### config.mk
export PLATFORM = ihp-sg13g2
export DESIGN_NAME = imem_slv
export DESIGN_NICKNAME = d
export VERILOG_FILES = /design/src/rtl/imem_slv.sv
export SDC_FILE = /design/constraint.sdc
export NUM_CORES = 1
export LEC_CHECK = 0
export BUFFER_PORTS_ARGS = -buffer_cell sg13g2_buf_2
export CORE_AREA = 30 30 108 111
export CTS_CLUSTER_SIZE = 5
export DETAILED_ROUTE_END_ITERATION = 8
export DIE_AREA = 0 0 138 141
export GPL_TIMING_DRIVEN = 0
export PLACE_DENSITY = 0.75
export SLEW_MARGIN = 40
export SYNTH_ARGS = -nofsm -noshare
export SYNTH_HDL_FRONTEND = slang
export SYNTH_SLANG_ARGS = --single-unit
### constraint.sdc
create_clock -name clk -period 1.5 [get_ports clk]
set_input_delay 0.3 -clock clk [delete_from_list [all_inputs] [get_ports clk]]
set_output_delay 0.3 -clock clk [all_outputs]
set_load 0.02 [all_outputs]
### src/rtl/imem_slv.sv
// Instruction-memory responder: range-checks single-word fetches, forwards legal ones
// to a variable-latency backend and returns data with a 2-bit fault code.
`ifndef IM_ADDR_LEN
`define IM_ADDR_LEN 32
`endif
`ifndef IM_DATA_LEN
`define IM_DATA_LEN 32
`endif

module imem_slv #(
  parameter logic [`IM_ADDR_LEN-1:0] BASE_ADDR = '0,
  parameter logic [`IM_ADDR_LEN-1:0] SIZE      = `IM_ADDR_LEN'h10000,
  parameter int unsigned             TIMEOUT   = 64
) (
  input  logic                    clk,
  input  logic                    rstn,
  input  logic                    imem_req,
  input  logic [`IM_ADDR_LEN-1:0] imem_addr,
  output logic [`IM_DATA_LEN-1:0] imem_rdata,
  output logic [1:0]              imem_bad,
  output logic                    imem_busy,
  output logic                    mem_req,
  output logic [`IM_ADDR_LEN-1:0] mem_addr,
  input  logic                    mem_ack,
  input  logic [`IM_DATA_LEN-1:0] mem_rdata,
  input  logic                    mem_err
);

  localparam int unsigned AW = `IM_ADDR_LEN;

  localparam logic [1:0] ST_IDLE  = 2'd0;
  localparam logic [1:0] ST_WAIT  = 2'd1;
  localparam logic [1:0] ST_ERR   = 2'd2;
  localparam logic [1:0] ST_DRAIN = 2'd3;

  localparam logic [AW-1:0] REGION_MASK = ~(SIZE - AW'(1));
  localparam logic [7:0]    CNT_LAST    = 8'(TIMEOUT - 1);

  logic [1:0] state, state_nxt;
  logic [7:0] cnt, cnt_nxt, cnt_inc;

  logic accept, in_range;
  logic resp_ack, resp_to, resp_err, resp;

  assign in_range = (imem_addr & REGION_MASK) == BASE_ADDR;
  assign accept   = imem_req && !imem_busy;

  // Ack takes priority over a coincident timeout.
  assign resp_ack = (state == ST_WAIT) && mem_ack;
  assign resp_to  = (state == ST_WAIT) && !mem_ack && (cnt == CNT_LAST);
  assign resp_err = (state == ST_ERR);
  assign resp     = resp_ack || resp_to || resp_err;

  assign imem_busy  = ((state == ST_WAIT) && !resp) || (state == ST_DRAIN);
  assign imem_rdata = resp_ack ? mem_rdata : '0;

  always_comb begin
    imem_bad = 2'b00;
    if ((resp_ack && mem_err) || resp_to) imem_bad = 2'b01;
    else if (resp_err)                    imem_bad = 2'b10;
  end

  assign mem_req  = accept && in_range;
  assign mem_addr = mem_req ? {imem_addr[AW-1:2], 2'b00} : '0;

  assign cnt_inc = (cnt == 8'hFF) ? cnt : cnt + 8'd1;

  always_comb begin
    state_nxt = state;
    cnt_nxt   = cnt;
    case (state)
      ST_IDLE: begin
        if (accept) begin
          state_nxt = in_range ? ST_WAIT : ST_ERR;
          cnt_nxt   = '0;
        end
      end
      ST_WAIT: begin
        // A response frees the port, so a new fetch may be taken in the same cycle.
        if (resp && accept) begin
          state_nxt = in_range ? ST_WAIT : ST_ERR;
          cnt_nxt   = '0;
        end else if (mem_ack) begin
          state_nxt = ST_IDLE;
        end else if (resp_to) begin
          state_nxt = ST_DRAIN;
          cnt_nxt   = '0;
        end else begin
          cnt_nxt = cnt_inc;
        end
      end
      ST_ERR: begin
        if (accept) begin
          state_nxt = in_range ? ST_WAIT : ST_ERR;
          cnt_nxt   = '0;
        end else begin
          state_nxt = ST_IDLE;
        end
      end
      ST_DRAIN: begin
        if (mem_ack || (cnt == CNT_LAST)) state_nxt = ST_IDLE;
        else                              cnt_nxt   = cnt_inc;
      end
      default: begin
        state_nxt = ST_IDLE;
        cnt_nxt   = '0;
      end
    endcase
  end

  always_ff @(posedge clk or negedge rstn) begin
    if (!rstn) begin
      state <= ST_IDLE;
      cnt   <= '0;
    end else begin
      state <= state_nxt;
      cnt   <= cnt_nxt;
    end
  end

endmodule

### ihp-sg13g2_excerpts/config.mk
# Some lines of ihp-sg13g2/config.mk
# A value set with ?= is a default, which the design's own settings replace.
export DONT_USE_CELLS += \
sg13g2_lgcp_1 \
sg13g2_sighold \
sg13g2_slgcp_1 \
sg13g2_dfrbp_2
export CORE_MARGIN ?= 17.5
export PLACE_DENSITY ?= 0.65
export MIN_ROUTING_LAYER    ?= Metal2
export MAX_ROUTING_LAYER    ?= Metal5
### ihp-sg13g2_excerpts/tech.lef
# Some lines of ihp-sg13g2/lef/sg13g2_tech.lef
LAYER Metal1
  TYPE ROUTING ;
  DIRECTION HORIZONTAL ;
  PITCH 0.42 ;
  WIDTH 0.16 ;
END Metal1
LAYER Metal2
  TYPE ROUTING ;
  DIRECTION VERTICAL ;
  PITCH 0.48 ;
  WIDTH 0.20 ;
END Metal2
LAYER Metal3
  TYPE ROUTING ;
  DIRECTION HORIZONTAL ;
  PITCH 0.42 ;
  WIDTH 0.20 ;
END Metal3
LAYER Metal4
  TYPE ROUTING ;
  DIRECTION VERTICAL ;
  PITCH 0.48 ;
  WIDTH 0.20 ;
END Metal4
LAYER Metal5
  TYPE ROUTING ;
  DIRECTION HORIZONTAL ;
  PITCH 0.42 ;
  WIDTH 0.20 ;
END Metal5
# Some lines of ihp-sg13g2/lef/sg13g2_stdcell.lef
SITE CoreSite
  CLASS CORE ;
  SIZE 0.48 BY 3.78 ;
END CoreSite
### ihp-sg13g2_excerpts/setRC.tcl
# Some lines of ihp-sg13g2/setRC.tcl
# kohm/um and pF/um, for estimates until the routed wires are extracted.
set_layer_rc -layer Metal2 -resistance 2.53519E-03 -capacitance 1.69121E-04
set_layer_rc -layer Metal3 -resistance 1.54329E-03 -capacitance 1.82832E-04
set_layer_rc -layer Metal4 -resistance 6.31424E-04 -capacitance 1.66454E-04
set_layer_rc -layer Metal5 -resistance 6.84051E-04 -capacitance 8.57431E-05
set_wire_rc -signal -resistance 2.07259E-03 -capacitance 1.73072E-04
set_wire_rc -clock -resistance 2.48603E-03 -capacitance 1.44812E-04
### ihp-sg13g2_excerpts/cells.lib
/* Parts of the Liberty data used for synthesis and timing (excerpt, values as in the source). It
   holds, for a selection of cell families, the type with the most total area after synthesis of run
   1. Some cells of the worst setup path after layout of run 1 are included. Some of that path's
   arcs have their delay table, with only the index points near the path's slews and loads. Further
   tables are examples, with their first few index points only. Other cells, attributes and tables
   are omitted. */
/* ihp-sg13g2/lib/sg13g2_stdcell_typ_1p20V_25C.lib */
library (sg13g2_stdcell_typ_1p20V_25C) {
  delay_model : table_lookup;
  capacitive_load_unit (1,pf);
  leakage_power_unit : "1pW";
  time_unit : "1ns";
  voltage_unit : "1V";
  input_threshold_pct_fall : 50;
  input_threshold_pct_rise : 50;
  nom_temperature : 25;
  nom_voltage : 1.2;
  output_threshold_pct_fall : 50;
  output_threshold_pct_rise : 50;
  slew_lower_threshold_pct_fall : 20;
  slew_lower_threshold_pct_rise : 20;
  slew_upper_threshold_pct_fall : 80;
  slew_upper_threshold_pct_rise : 80;
  operating_conditions (sg13g2_stdcell_typ_1p20V_25C) {
    process : 1;
    temperature : 25;
    voltage : 1.2;
  }
  lu_table_template (TIMING_DELAY_7x7ds1) {
    variable_1 : input_net_transition;
    variable_2 : total_output_net_capacitance;
  }
  power_lut_template (passive_POWER_7x1ds1) {
    variable_1 : input_transition_time;
  }
  cell (sg13g2_a21oi_1) {
    area : 9.072;
    cell_leakage_power : 114.477;
    pin (Y) {
      direction : "output";
      function : "!((A1*A2)+B1)";
    }
    pin (A1) {
      direction : "input";
      capacitance : 0.00301392;
      rise_capacitance : 0.00298592;
      fall_capacitance : 0.00304192;
    }
    pin (A2) {
      direction : "input";
      capacitance : 0.00304949;
      rise_capacitance : 0.00309582;
      fall_capacitance : 0.00300316;
    }
    pin (B1) {
      direction : "input";
      capacitance : 0.00287829;
      rise_capacitance : 0.0029488;
      fall_capacitance : 0.00280779;
    }
  }
  cell (sg13g2_a21oi_2) {
    area : 14.5152;
    pin (Y) {
      direction : "output";
      function : "!((A1*A2)+B1)";
      timing () {
        related_pin : "A1";
        timing_sense : negative_unate;
        timing_type : combinational;
        cell_rise (TIMING_DELAY_7x7ds1) {
          index_1 ("0.0186, 0.0966");
          index_2 ("0.001, 0.0468, 0.078");
          values ( \
            "0.0426892, 0.17852, 0.269002", \
            "0.0672979, 0.210893, 0.301835" \
          );
        }
      }
    }
    pin (A1) {
      direction : "input";
      capacitance : 0.00581304;
      rise_capacitance : 0.00575811;
      fall_capacitance : 0.00586796;
    }
    pin (A2) {
      direction : "input";
      capacitance : 0.00608028;
      rise_capacitance : 0.00617136;
      fall_capacitance : 0.0059892;
    }
    pin (B1) {
      direction : "input";
      capacitance : 0.00564011;
      rise_capacitance : 0.00578165;
      fall_capacitance : 0.00549856;
    }
  }
  cell (sg13g2_and2_1) {
    area : 9.072;
    cell_leakage_power : 137.61;
    pin (X) {
      direction : "output";
      function : "(A*B)";
    }
    pin (A) {
      direction : "input";
      capacitance : 0.00254256;
      rise_capacitance : 0.00254437;
      fall_capacitance : 0.00254074;
    }
    pin (B) {
      direction : "input";
      capacitance : 0.00253612;
      rise_capacitance : 0.0025895;
      fall_capacitance : 0.00248274;
    }
  }
  cell (sg13g2_and3_1) {
    area : 12.7008;
    pin (X) {
      direction : "output";
      function : "(A*B*C)";
      timing () {
        related_pin : "A";
        timing_sense : positive_unate;
        timing_type : combinational;
        cell_rise (TIMING_DELAY_7x7ds1) {
          index_1 ("0.0186, 0.0966");
          index_2 ("0.001, 0.0234");
          values ( \
            "0.0899004, 0.165508", \
            "0.1217, 0.197818" \
          );
        }
      }
    }
    pin (A) {
      direction : "input";
      capacitance : 0.00253572;
      rise_capacitance : 0.0025286;
      fall_capacitance : 0.00254283;
    }
    pin (B) {
      direction : "input";
      capacitance : 0.00251441;
      rise_capacitance : 0.00255653;
      fall_capacitance : 0.00247229;
    }
    pin (C) {
      direction : "input";
      capacitance : 0.00252248;
      rise_capacitance : 0.00257661;
      fall_capacitance : 0.00246835;
    }
  }
  cell (sg13g2_buf_1) {
    area : 7.2576;
    cell_leakage_power : 110.317;
    pin (X) {
      direction : "output";
      function : "A";
    }
    pin (A) {
      direction : "input";
      capacitance : 0.00226339;
      rise_capacitance : 0.00229273;
      fall_capacitance : 0.00223405;
    }
  }
  cell (sg13g2_buf_16) {
    area : 45.36;
    pin (X) {
      direction : "output";
      function : "A";
      timing () {
        related_pin : "A";
        timing_sense : positive_unate;
        timing_type : combinational;
        cell_rise (TIMING_DELAY_7x7ds1) {
          index_1 ("0.0186, 0.0966");
          index_2 ("0.001, 0.3744");
          values ( \
            "0.0559696, 0.129942", \
            "0.09361, 0.168776" \
          );
        }
      }
    }
    pin (A) {
      direction : "input";
      capacitance : 0.0170499;
      rise_capacitance : 0.0173358;
      fall_capacitance : 0.016764;
    }
  }
  cell (sg13g2_dfrbpq_1) {
    area : 48.9888;
    cell_leakage_power : 510.516;
    pin (Q) {
      direction : "output";
      function : "IQ";
      timing () {
        related_pin : "CLK";
        timing_sense : non_unate;
        timing_type : rising_edge;
        cell_rise (TIMING_DELAY_7x7ds1) {
          index_1 ("0.0186, 0.0966");
          index_2 ("0.001, 0.0234");
          values ( \
            "0.156312, 0.221556", \
            "0.193883, 0.259702" \
          );
        }
      }
    }
    pin (CLK) {
      direction : "input";
      capacitance : 0.00276968;
      rise_capacitance : 0.00296935;
      fall_capacitance : 0.00253673;
      internal_power () {
        rise_power (passive_POWER_7x1ds1) {
          index_1 ("0.0186, 0.0966, 0.174");
          values ( \
            "0.0110468, 0.0106605, 0.0106869" \
          );
        }
      }
    }
    pin (D) {
      direction : "input";
      capacitance : 0.00141962;
      rise_capacitance : 0.00140953;
      fall_capacitance : 0.00142972;
    }
    pin (RESET_B) {
      direction : "input";
      capacitance : 0.00508666;
      rise_capacitance : 0.00509659;
      fall_capacitance : 0.00507838;
    }
    ff (IQ,IQN) {
      clear : "RESET_B'";
      clocked_on : "CLK";
      next_state : "D";
    }
  }
  cell (sg13g2_nand3_1) {
    area : 9.072;
    pin (Y) {
      direction : "output";
      function : "!(A*B*C)";
      timing () {
        related_pin : "B";
        timing_sense : negative_unate;
        timing_type : combinational;
        cell_fall (TIMING_DELAY_7x7ds1) {
          index_1 ("0.0186, 0.0966");
          index_2 ("0.001, 0.0234");
          values ( \
            "0.0533148, 0.188643", \
            "0.0793009, 0.223065" \
          );
        }
      }
    }
    pin (A) {
      direction : "input";
      capacitance : 0.00287977;
      rise_capacitance : 0.00291574;
      fall_capacitance : 0.0028438;
    }
    pin (B) {
      direction : "input";
      capacitance : 0.00300949;
      rise_capacitance : 0.00311491;
      fall_capacitance : 0.00290407;
    }
    pin (C) {
      direction : "input";
      capacitance : 0.00297917;
      rise_capacitance : 0.00310025;
      fall_capacitance : 0.00285809;
    }
  }
  cell (sg13g2_nor4_2) {
    area : 21.7728;
    pin (Y) {
      direction : "output";
      function : "!(A+B+C+D)";
      timing () {
        related_pin : "C";
        timing_sense : negative_unate;
        timing_type : combinational;
        cell_rise (TIMING_DELAY_7x7ds1) {
          index_1 ("0.0966, 0.174, 0.3294");
          index_2 ("0.001, 0.0468, 0.078");
          values ( \
            "0.115165, 0.392629, 0.577629", \
            "0.13108, 0.416917, 0.602156", \
            "0.153907, 0.466131, 0.653109" \
          );
        }
      }
    }
    pin (A) {
      direction : "input";
      capacitance : 0.00575888;
      rise_capacitance : 0.00569235;
      fall_capacitance : 0.0058254;
    }
    pin (B) {
      direction : "input";
      capacitance : 0.00571716;
      rise_capacitance : 0.00569981;
      fall_capacitance : 0.0057345;
    }
    pin (C) {
      direction : "input";
      capacitance : 0.00567206;
      rise_capacitance : 0.00570015;
      fall_capacitance : 0.00564397;
    }
    pin (D) {
      direction : "input";
      capacitance : 0.00553397;
      rise_capacitance : 0.00571868;
      fall_capacitance : 0.00534926;
    }
  }
  cell (sg13g2_o21ai_1) {
    area : 9.072;
    pin (Y) {
      direction : "output";
      function : "!((A1+A2)*B1)";
      timing () {
        related_pin : "A2";
        timing_sense : negative_unate;
        timing_type : combinational;
        cell_fall (TIMING_DELAY_7x7ds1) {
          index_1 ("0.0966, 0.174");
          index_2 ("0.001, 0.0234");
          values ( \
            "0.0625656, 0.168741", \
            "0.0752713, 0.197652" \
          );
        }
      }
    }
    pin (A1) {
      direction : "input";
      capacitance : 0.00337155;
      rise_capacitance : 0.00346418;
      fall_capacitance : 0.00327892;
    }
    pin (A2) {
      direction : "input";
      capacitance : 0.0033406;
      rise_capacitance : 0.00352754;
      fall_capacitance : 0.00315366;
    }
    pin (B1) {
      direction : "input";
      capacitance : 0.00320963;
      rise_capacitance : 0.00329962;
      fall_capacitance : 0.00311964;
    }
  }
}
Use of the excerpt's cells after synthesis of run 1.
Cells by type: dfrbpq_1 (count 10, total area 489.9 um^2); and2_1 (count 35, total area 317.5 um^2); and3_1 (count 16, total area 203.2 um^2); buf_1 (count 25, total area 181.4 um^2); a21oi_1 (count 11, total area 99.8 um^2); o21ai_1 (count 11, total area 99.8 um^2); nand3_1 (count 7, total area 63.5 um^2); nor4_2 (count 1, total area 21.8 um^2); a21oi_2 (count 1, total area 14.5 um^2); types not in the excerpt (16) (count 48, total area 433.6 um^2); total (count 165, total area 1925.0 um^2).

Slew, load and delay along the final worst setup path of run 1. Extracted parasitics: loads include the wires, and delays are computed at the effective capacitance, not at the whole load.

Path type: reg-to-output. Clock arrival at the launching flip-flop: 0.1686 ns.

Arc by arc: dfrbpq_1 (pins CLK->Q, edges rise->rise, wire delay to the input 0.0000 ns, input slew 0.0411 ns, output load 0.0095 pF, cell delay 0.1918 ns, output arrival 0.3605 ns); nand3_1 (pins B->Y, edges rise->fall, wire delay to the input 0.0001 ns, input slew 0.0480 ns, output load 0.0101 pF, cell delay 0.1192 ns, output arrival 0.4798 ns); nor4_2 (pins C->Y, edges fall->rise, wire delay to the input 0.0001 ns, input slew 0.1050 ns, output load 0.0123 pF, cell delay 0.1854 ns, output arrival 0.6652 ns); o21ai_1 (pins A2->Y, edges rise->fall, wire delay to the input 0.0002 ns, input slew 0.1645 ns, output load 0.0102 pF, cell delay 0.1232 ns, output arrival 0.7886 ns); a21oi_2 (pins A1->Y, edges fall->rise, wire delay to the input 0.0001 ns, input slew 0.0836 ns, output load 0.0165 pF, cell delay 0.1113 ns, output arrival 0.9000 ns); buf_8 (pins A->X, edges rise->rise, wire delay to the input 0.0002 ns, input slew 0.0930 ns, output load 0.0263 pF, cell delay 0.1019 ns, output arrival 1.0022 ns); buf_16 (pins A->X, edges rise->rise, wire delay to the input 0.0004 ns, input slew 0.0293 ns, output load 0.0299 pF, cell delay 0.0668 ns, output arrival 1.0694 ns); and3_1 (pins A->X, edges rise->rise, wire delay to the input 0.0004 ns, input slew 0.0217 ns, output load 0.0111 pF, cell delay 0.1253 ns, output arrival 1.1951 ns); buf_8 (pins A->X, edges rise->rise, wire delay to the input 0.0001 ns, input slew 0.0617 ns, output load 0.0269 pF, cell delay 0.0868 ns, output arrival 1.2821 ns).

Arrival: 1.2827 ns. Data required time: 1.2000 ns. Path slack: -0.0827 ns.

==> results of run 1 <==
cells in the mapped netlist (all sizes together):
master and number:
and2 35, buf 27, and3 16, a21oi 12, nand2 11, o21ai 11
dfrbpq 10, nor2 9, inv 7, nand3 7, nor4 5, nand2b 3
a22oi 2, mux2 2, nor2b 2, a21o 1, and4 1, nand3b 1
nand4 1, nor3 1, tielo 1
placed cells by master (no fill, tap or decap), drive strengths merged:
cell    Yosys  layout
o21ai      11      11
a22oi       2       2
nor3        1       1
dfrbpq     10      10
nand3b      1       1
and4        1       1
and2       35      35
tielo       1      18
and3       16      16
buf        27     169
nand4       1       1
nand2b      3       3
nor2b       2       2
nand3       7       7
nor4        5       5
nor2        9       9
nand2      11      11
inv         7       7
a21oi      12      12
a21o        1       1
mux2        2       2
layout make-up:
cell class | count | share of cell area (%)
flip-flops and latches | 10 | 14.0
plain buffers | 25 | 5.65
multi-input cells | 120 | 33.4
repair buffers | 141 | 41.0
inverters | 7 | 1.07
clock buffers | 3 | 1.22
tie cells | 18 | 3.66
state kept, by name (all words and copies together) (netlist names):
register	cells
cnt	8
state	2
stage by stage:
stage	power [W]	hold slack, ns	area, sq um	cells
after floorplan	0.000413	0.261	2050	182
after global placement	0.000475	0.279	3100	298
after detailed placement	0.000479	0.281	3160	306
after CTS	0.000614	0.294	3530	328
after global routing	0.000644	0.299	3570	324
final	0.000621	0.292	3570	324
logic make-up after synthesis:
| logic type | Yosys count | synth area share, % |
|---|---|---|
| DFF | 10 | 25.4 |
| muxes | 2 | 2.07 |
| other | 1 | 0.377 |
| and+or+nand+nor | 92 | 46.1 |
| AOI/OAI and AO/OA | 26 | 12.9 |
| buffers and inverters | 34 | 13.1 |
layer usage:
metal / share of wire (%) / global-route usage [%]
Metal3: 45 / 8.89
Metal4: 1.7 / 0.189
Metal2: 53 / 14.6
Metal5: 0 / 0
power by group:
part / switching [W] / total (W) / internal [W]
logic: 0.0000550 / 0.000124 / 0.0000689
registers: 0.00000219 / 0.000363 / 0.000361
clock network: 0.0000608 / 0.000134 / 0.0000734
total: 0.000118 / 0.000621 / 0.000503
tightest hold or removal path: cells and delay by family (launching register included):
family / cells / cell delay [ns]
AO/OA/AOI/OAI: 2 / 0.08
flip-flops: 1 / 0.18
worst min path at each step:
| stage | from | to | slack, ns | depth (start not counted) |
|---|---|---|---|---|
| floorplan | cnt[5] | cnt[5] | 0.26 | 2 |
| global placement | cnt[5] | cnt[5] | 0.28 | 2 |
| detailed placement | cnt[5] | cnt[5] | 0.28 | 2 |
| CTS | cnt[5] | cnt[5] | 0.29 | 2 |
| global route | rstn | cnt[3] | 0.30 | 1 |
| finish | cnt[5] | cnt[5] | 0.29 | 2 |
what timing repair did:
action,CTS,global route
pin swaps,15,6
gates resized for setup,27,8
setup endpoints to repair,45,48
setup buffers,20,3
==> flow_metrics.env, run 1 <==
export IMPL_drive_gt1_share_pct=44.1
export IMPL_crit_chain="nand3_1, nor4_2, o21ai_1, a21oi_2, buf_8, buf_16, and3_1, buf_8"
export IMPL_drc_errors=0
export IMPL_drtIter0Drc=74
export IMPL_drv_slew=0
export IMPL_metal4_length_um=148
export IMPL_clkLatencyLatePin_ns=0.17
export IMPL_rsz0062_at_grt="true"
export IMPL_path_delay_family="simple AND/OR/NAND/NOR gates"
export IMPL_r2r_slack_ns=0.15
export IMPL_synth_warnings=1
export IMPL_crit_type="flop to output pin"
export IMPL_fmax_mhz=632
export IMPL_avgSynthCellArea_sq_um=11.7
export IMPL_dr_pass1_iters=4
export IMPL_multi_input_area_sq_mm=0.00119
export IMPL_synth_top_cells_by_area="dfrbpq_1 25%, and2_1 16%, and3_1 11%, buf_1 9.4%, a21oi_1 5.2%"
export IMPL_status="finished, violations left"
export IMPL_endpoint="mem_addr[11]"
export IMPL_tightest_slew_ns=0.293
export IMPL_finalCritPeriodShare_pct=106
export IMPL_synth_top_area_share_pct=25.4
export IMPL_hold_class="flop to flop"
export IMPL_wl_metal3_um=3850
export IMPL_startpoint_type="flop"
export IMPL_cts_sinks=10
export IMPL_cts_root_buf="buf_4"
export IMPL_antenna_found_initial=0
export IMPL_tns_ns=-0.985
export IMPL_taps=0
export IMPL_hpwl_um=7430
export IMPL_place_worst_setup_slack_ns=-0.367
export IMPL_vdd_drop_max_v=0.00259
export IMPL_cp_common_cell="buf_8"
export IMPL_die_area_sq_mm=0.0195
export IMPL_post_route_util_pct=57.8
export IMPL_io_pins=137
export IMPL_wl_metal2_um=4560
export IMPL_cts_path_max_buffers=2
export IMPL_crit_path_max_incr_delay_ns=0.19
export IMPL_startpoint="cnt[5]"
export IMPL_num_rows=21
export IMPL_synth_largest_area_cell="dfrbpq_1"
export IMPL_violations="setup timing"
export IMPL_vias=1509
export IMPL_core_area_sq_mm=0.00617
export IMPL_rr_worst_depth=9
export IMPL_leakagePower_nw=190
export IMPL_final_nets=395
export IMPL_nFillCells=358
export IMPL_place_congestion=0.633
export IMPL_grt_usage_pct=5.73
export IMPL_period_needed_ns=1.58
export IMPL_fanout_violations=0
export IMPL_ant_nets=0
export IMPL_io_buffers=116
export IMPL_first_global_vias=1415
export IMPL_reg2reg_to="cnt[3]"
export IMPL_clk_pin_slew_worst_paths_ns=0.04
export IMPL_fin_skew_ns=0.000787
export IMPL_syn_to_final_growth_pct=85.3
export IMPL_diodes=0
export IMPL_initial_core_util_pct=31.2
export IMPL_dieHeight_um=141
export IMPL_cts_hold_fix_buffers=0
export IMPL_slowest_stage="dfrbpq_1"
export IMPL_avgRoutedWirePerCell_um=26.4
export IMPL_htreeDepth=1
export IMPL_required_ns=1.20
export IMPL_crit_buf_inv=3
export IMPL_hold_viol_final=0
export IMPL_regArea_sq_um=499
export IMPL_routed_wl_um=8560
export IMPL_drv_cap=0
export IMPL_ys_seq_elements=10
export IMPL_cts_buffers=3
export IMPL_setup_viol=16
export IMPL_grt_pass1_wl_um=11700
export IMPL_slew_headroom_pct=88.3
export IMPL_ys_seq_area_share_pct=25.4
export IMPL_end_kind="output pin"
export IMPL_r2r_start="cnt[5]"
export IMPL_syn_inst=165
export IMPL_worst_slack_ns=-0.0827
export IMPL_synth_area_sq_mm=0.00193
export IMPL_viasPerCell=4.66
export IMPL_cp_depth=8
export IMPL_crit_fanout=8
export IMPL_die_w_um=138
export IMPL_grt_start_max_net_pins=9
export IMPL_critPathArrivalTime_ns=1.28
export IMPL_synth_cell_types=25
export IMPL_cts_tree="built"
export IMPL_power_density_mw_per_mm2=174
export IMPL_overflow=0
Note: power is estimated with default switching activity, not from simulation.
==> run 2, diff against run 1 <==
- RECOVER_POWER: default -> 50
==> run 2 against run 1 <==
The flow still finishes with violations (setup timing). Via count barely moved. Utilization barely moved. Die area did not move. Register-to-register slack barely moved. Clock power barely moved. Non-clock buffer count did not move. Routed wire length barely moved. First-iteration DRC count did not move. Flip-flop and latch count did not move. Worst hold slack did not move. Setup slack barely moved.
==> flow_metrics.env, run 2 (synthesis gave the netlist of run 1 again) <==
export IMPL_status="finished, violations left"
export IMPL_violations="setup timing"
export IMPL_initial_core_util_pct=31.2
export IMPL_final_common_cell="buf_2"
export IMPL_crit_path_max_incr_delay_ns=0.19
export IMPL_rr_worst_depth=9
export IMPL_period_needed_ns=1.58
export IMPL_hold_class="flop to flop"
export IMPL_htreeDepth=1
export IMPL_fanout_violations=0
export IMPL_taps=0
export IMPL_worstHoldStart="cnt[5]"
export IMPL_reg2reg_to="cnt[3]"
export IMPL_num_rows=21
export IMPL_drtIter0Drc=74
export IMPL_tns_ns=-0.985
export IMPL_cp_common_cell="buf_8"
export IMPL_fin_skew_ns=0.000753
export IMPL_io_buffers=116
export IMPL_required_ns=1.20
export IMPL_crit_type="flop to output pin"
export IMPL_diodes=0
export IMPL_hold_viol_final=0
export IMPL_crit_fanout=8
export IMPL_antenna_found_initial=0
export IMPL_clk_pin_slew_worst_paths_ns=0.04
export IMPL_drv_slew=0
export IMPL_syn_to_final_growth_pct=85.2
export IMPL_rsz0062_at_grt="true"
export IMPL_min_path_cells=2
export IMPL_vdd_drop_max_v=0.00259
export IMPL_cts_sinks=10
export IMPL_ant_nets=0
export IMPL_cts_tree="built"
export IMPL_vias=1508
export IMPL_hpwl_um=7430
export IMPL_cts_path_max_buffers=2
export IMPL_wl_metal3_um=3850
export IMPL_r2r_slack_ns=0.15
export IMPL_core_area_sq_mm=0.00617
export IMPL_clkLatencyLatePin_ns=0.17
export IMPL_first_global_vias=1415
export IMPL_largest_reg_flops=8
export IMPL_worst_slack_ns=-0.0827
export IMPL_path_delay_family="simple AND/OR/NAND/NOR gates"
export IMPL_place_worst_setup_slack_ns=-0.367
export IMPL_critPathArrivalTime_ns=1.28
export IMPL_nFillCells=358
export IMPL_drc_errors=0
export IMPL_r2r_start="cnt[5]"
export IMPL_metal4_length_um=131
export IMPL_viasPerCell=4.65
export IMPL_dr_pass1_iters=4
export IMPL_end_kind="output pin"
export IMPL_leakagePower_nw=190
export IMPL_cts_buffers=3
export IMPL_die_w_um=138
export IMPL_finalCritPeriodShare_pct=106
export IMPL_crit_chain="nand3_1, nor4_2, o21ai_1, a21oi_2, buf_8, buf_16, and3_1, buf_8"
export IMPL_top_regs="cnt: 8 flops, state: 2 flops"
export IMPL_grt_pass1_wl_um=11700
export IMPL_whs_endpoint="cnt[5]"
export IMPL_timing_hold_ws_ns=0.292
export IMPL_dieHeight_um=141
export IMPL_drive_gt1_share_pct=43.8
export IMPL_grt_usage_pct=5.73
export IMPL_place_congestion=0.633
export IMPL_die_area_sq_mm=0.0195
export IMPL_startpoint="cnt[5]"
export IMPL_grt_start_max_net_pins=9
export IMPL_regArea_sq_um=499
export IMPL_avgRoutedWirePerCell_um=26.4
export IMPL_fmax_mhz=632
export IMPL_final_nets=395
export IMPL_power_density_mw_per_mm2=174
export IMPL_cts_root_buf="buf_4"
export IMPL_drv_cap=0
export IMPL_slowest_stage="dfrbpq_1"
export IMPL_final_cell_mix="111 x buf_2, 40 x buf_1, 34 x and2_1, 18 x tielo, 16 x and3_1"
export IMPL_cts_hold_fix_buffers=0
export IMPL_startpoint_type="flop"
export IMPL_crit_buf_inv=3
export IMPL_max_flop_register="cnt"
export IMPL_overflow=0
export IMPL_io_pins=137
export IMPL_routed_wl_um=8560
export IMPL_wl_metal2_um=4580
export IMPL_multi_input_area_sq_mm=0.00119
export IMPL_tightest_slew_ns=0.293
export IMPL_setup_viol=16
export IMPL_slew_headroom_pct=88.3
[run 2: changes by cell type in the layout (fill, tap and decap cells not counted)]
cell	delta
buf_2	-1
buf_1	+1
[run 2: how the worst max path moves through the flow]
stage	cells past startpoint	endpoint	slack (ns)
floorplan	6	mem_addr[10]	0.03
global placement	7	mem_addr[11]	-0.23
detailed placement	8	mem_addr[15]	-0.37
CTS	7	mem_addr[5]	-0.08
global route	8	mem_addr[10]	-0.17
finish	8	mem_addr[11]	-0.08
[run 2: routing by layer]
| metal | share of wire (%) | GRT usage, % |
|---|---|---|
| Metal5 | 0 | 0 |
| Metal3 | 45 | 8.89 |
| Metal2 | 53 | 14.6 |
| Metal4 | 1.5 | 0.189 |
[run 2: per-stage QoR]
| stage | instance area (sq um) | std cells | power, W | util (%) |
|---|---|---|---|---|
| 2_1_floorplan | 2050 | 182 | 0.000413 | - |
| 3_3_place_gp | 3100 | 298 | 0.000475 | 50.2 |
| 3_5_place_dp | 3160 | 306 | 0.000479 | 51.2 |
| 4_1_cts | 3530 | 328 | 0.000614 | 57.1 |
| 5_1_grt | 3570 | 324 | 0.000643 | 57.8 |
| 6_report | 3570 | 324 | 0.000621 | 57.8 |
[run 2: what timing repair did]
action | 4_1_cts | 5_1_grt
pin swaps | 15 | 6
resized for setup | 27 | 8
endpoints found under the setup margin | 45 | 48
setup buffers | 20 | 3
cloned | 0 | 0
endpoints found under the hold margin | 0 | 0
[run 2: worst register-to-register path: stages, from the launching register on]
cell	delay [ns]
dfrbpq_1	0.19
nand3_1	0.12
nor4_2	0.19
buf_1	0.13
buf_8	0.08
a21oi_1	0.12
buf_2	0.12
buf_1	0.14
a21oi_1	0.10
a21oi_1	0.04
[run 2: cell type report]
cell class	instances	share of cell area [%]
repair buffers	141	41.0
plain buffers	25	5.65
multi-input cells	120	33.4
inverters	7	1.07
flip-flops and latches	10	14.0
clock buffers	3	1.22
tie cells	18	3.66
[run 2: report_power, final]
part	switching (W)	internal (W)	total (W)
clock network	0.0000609	0.0000734	0.000134
logic	0.0000550	0.0000686	0.000124
registers	0.00000219	0.000361	0.000363
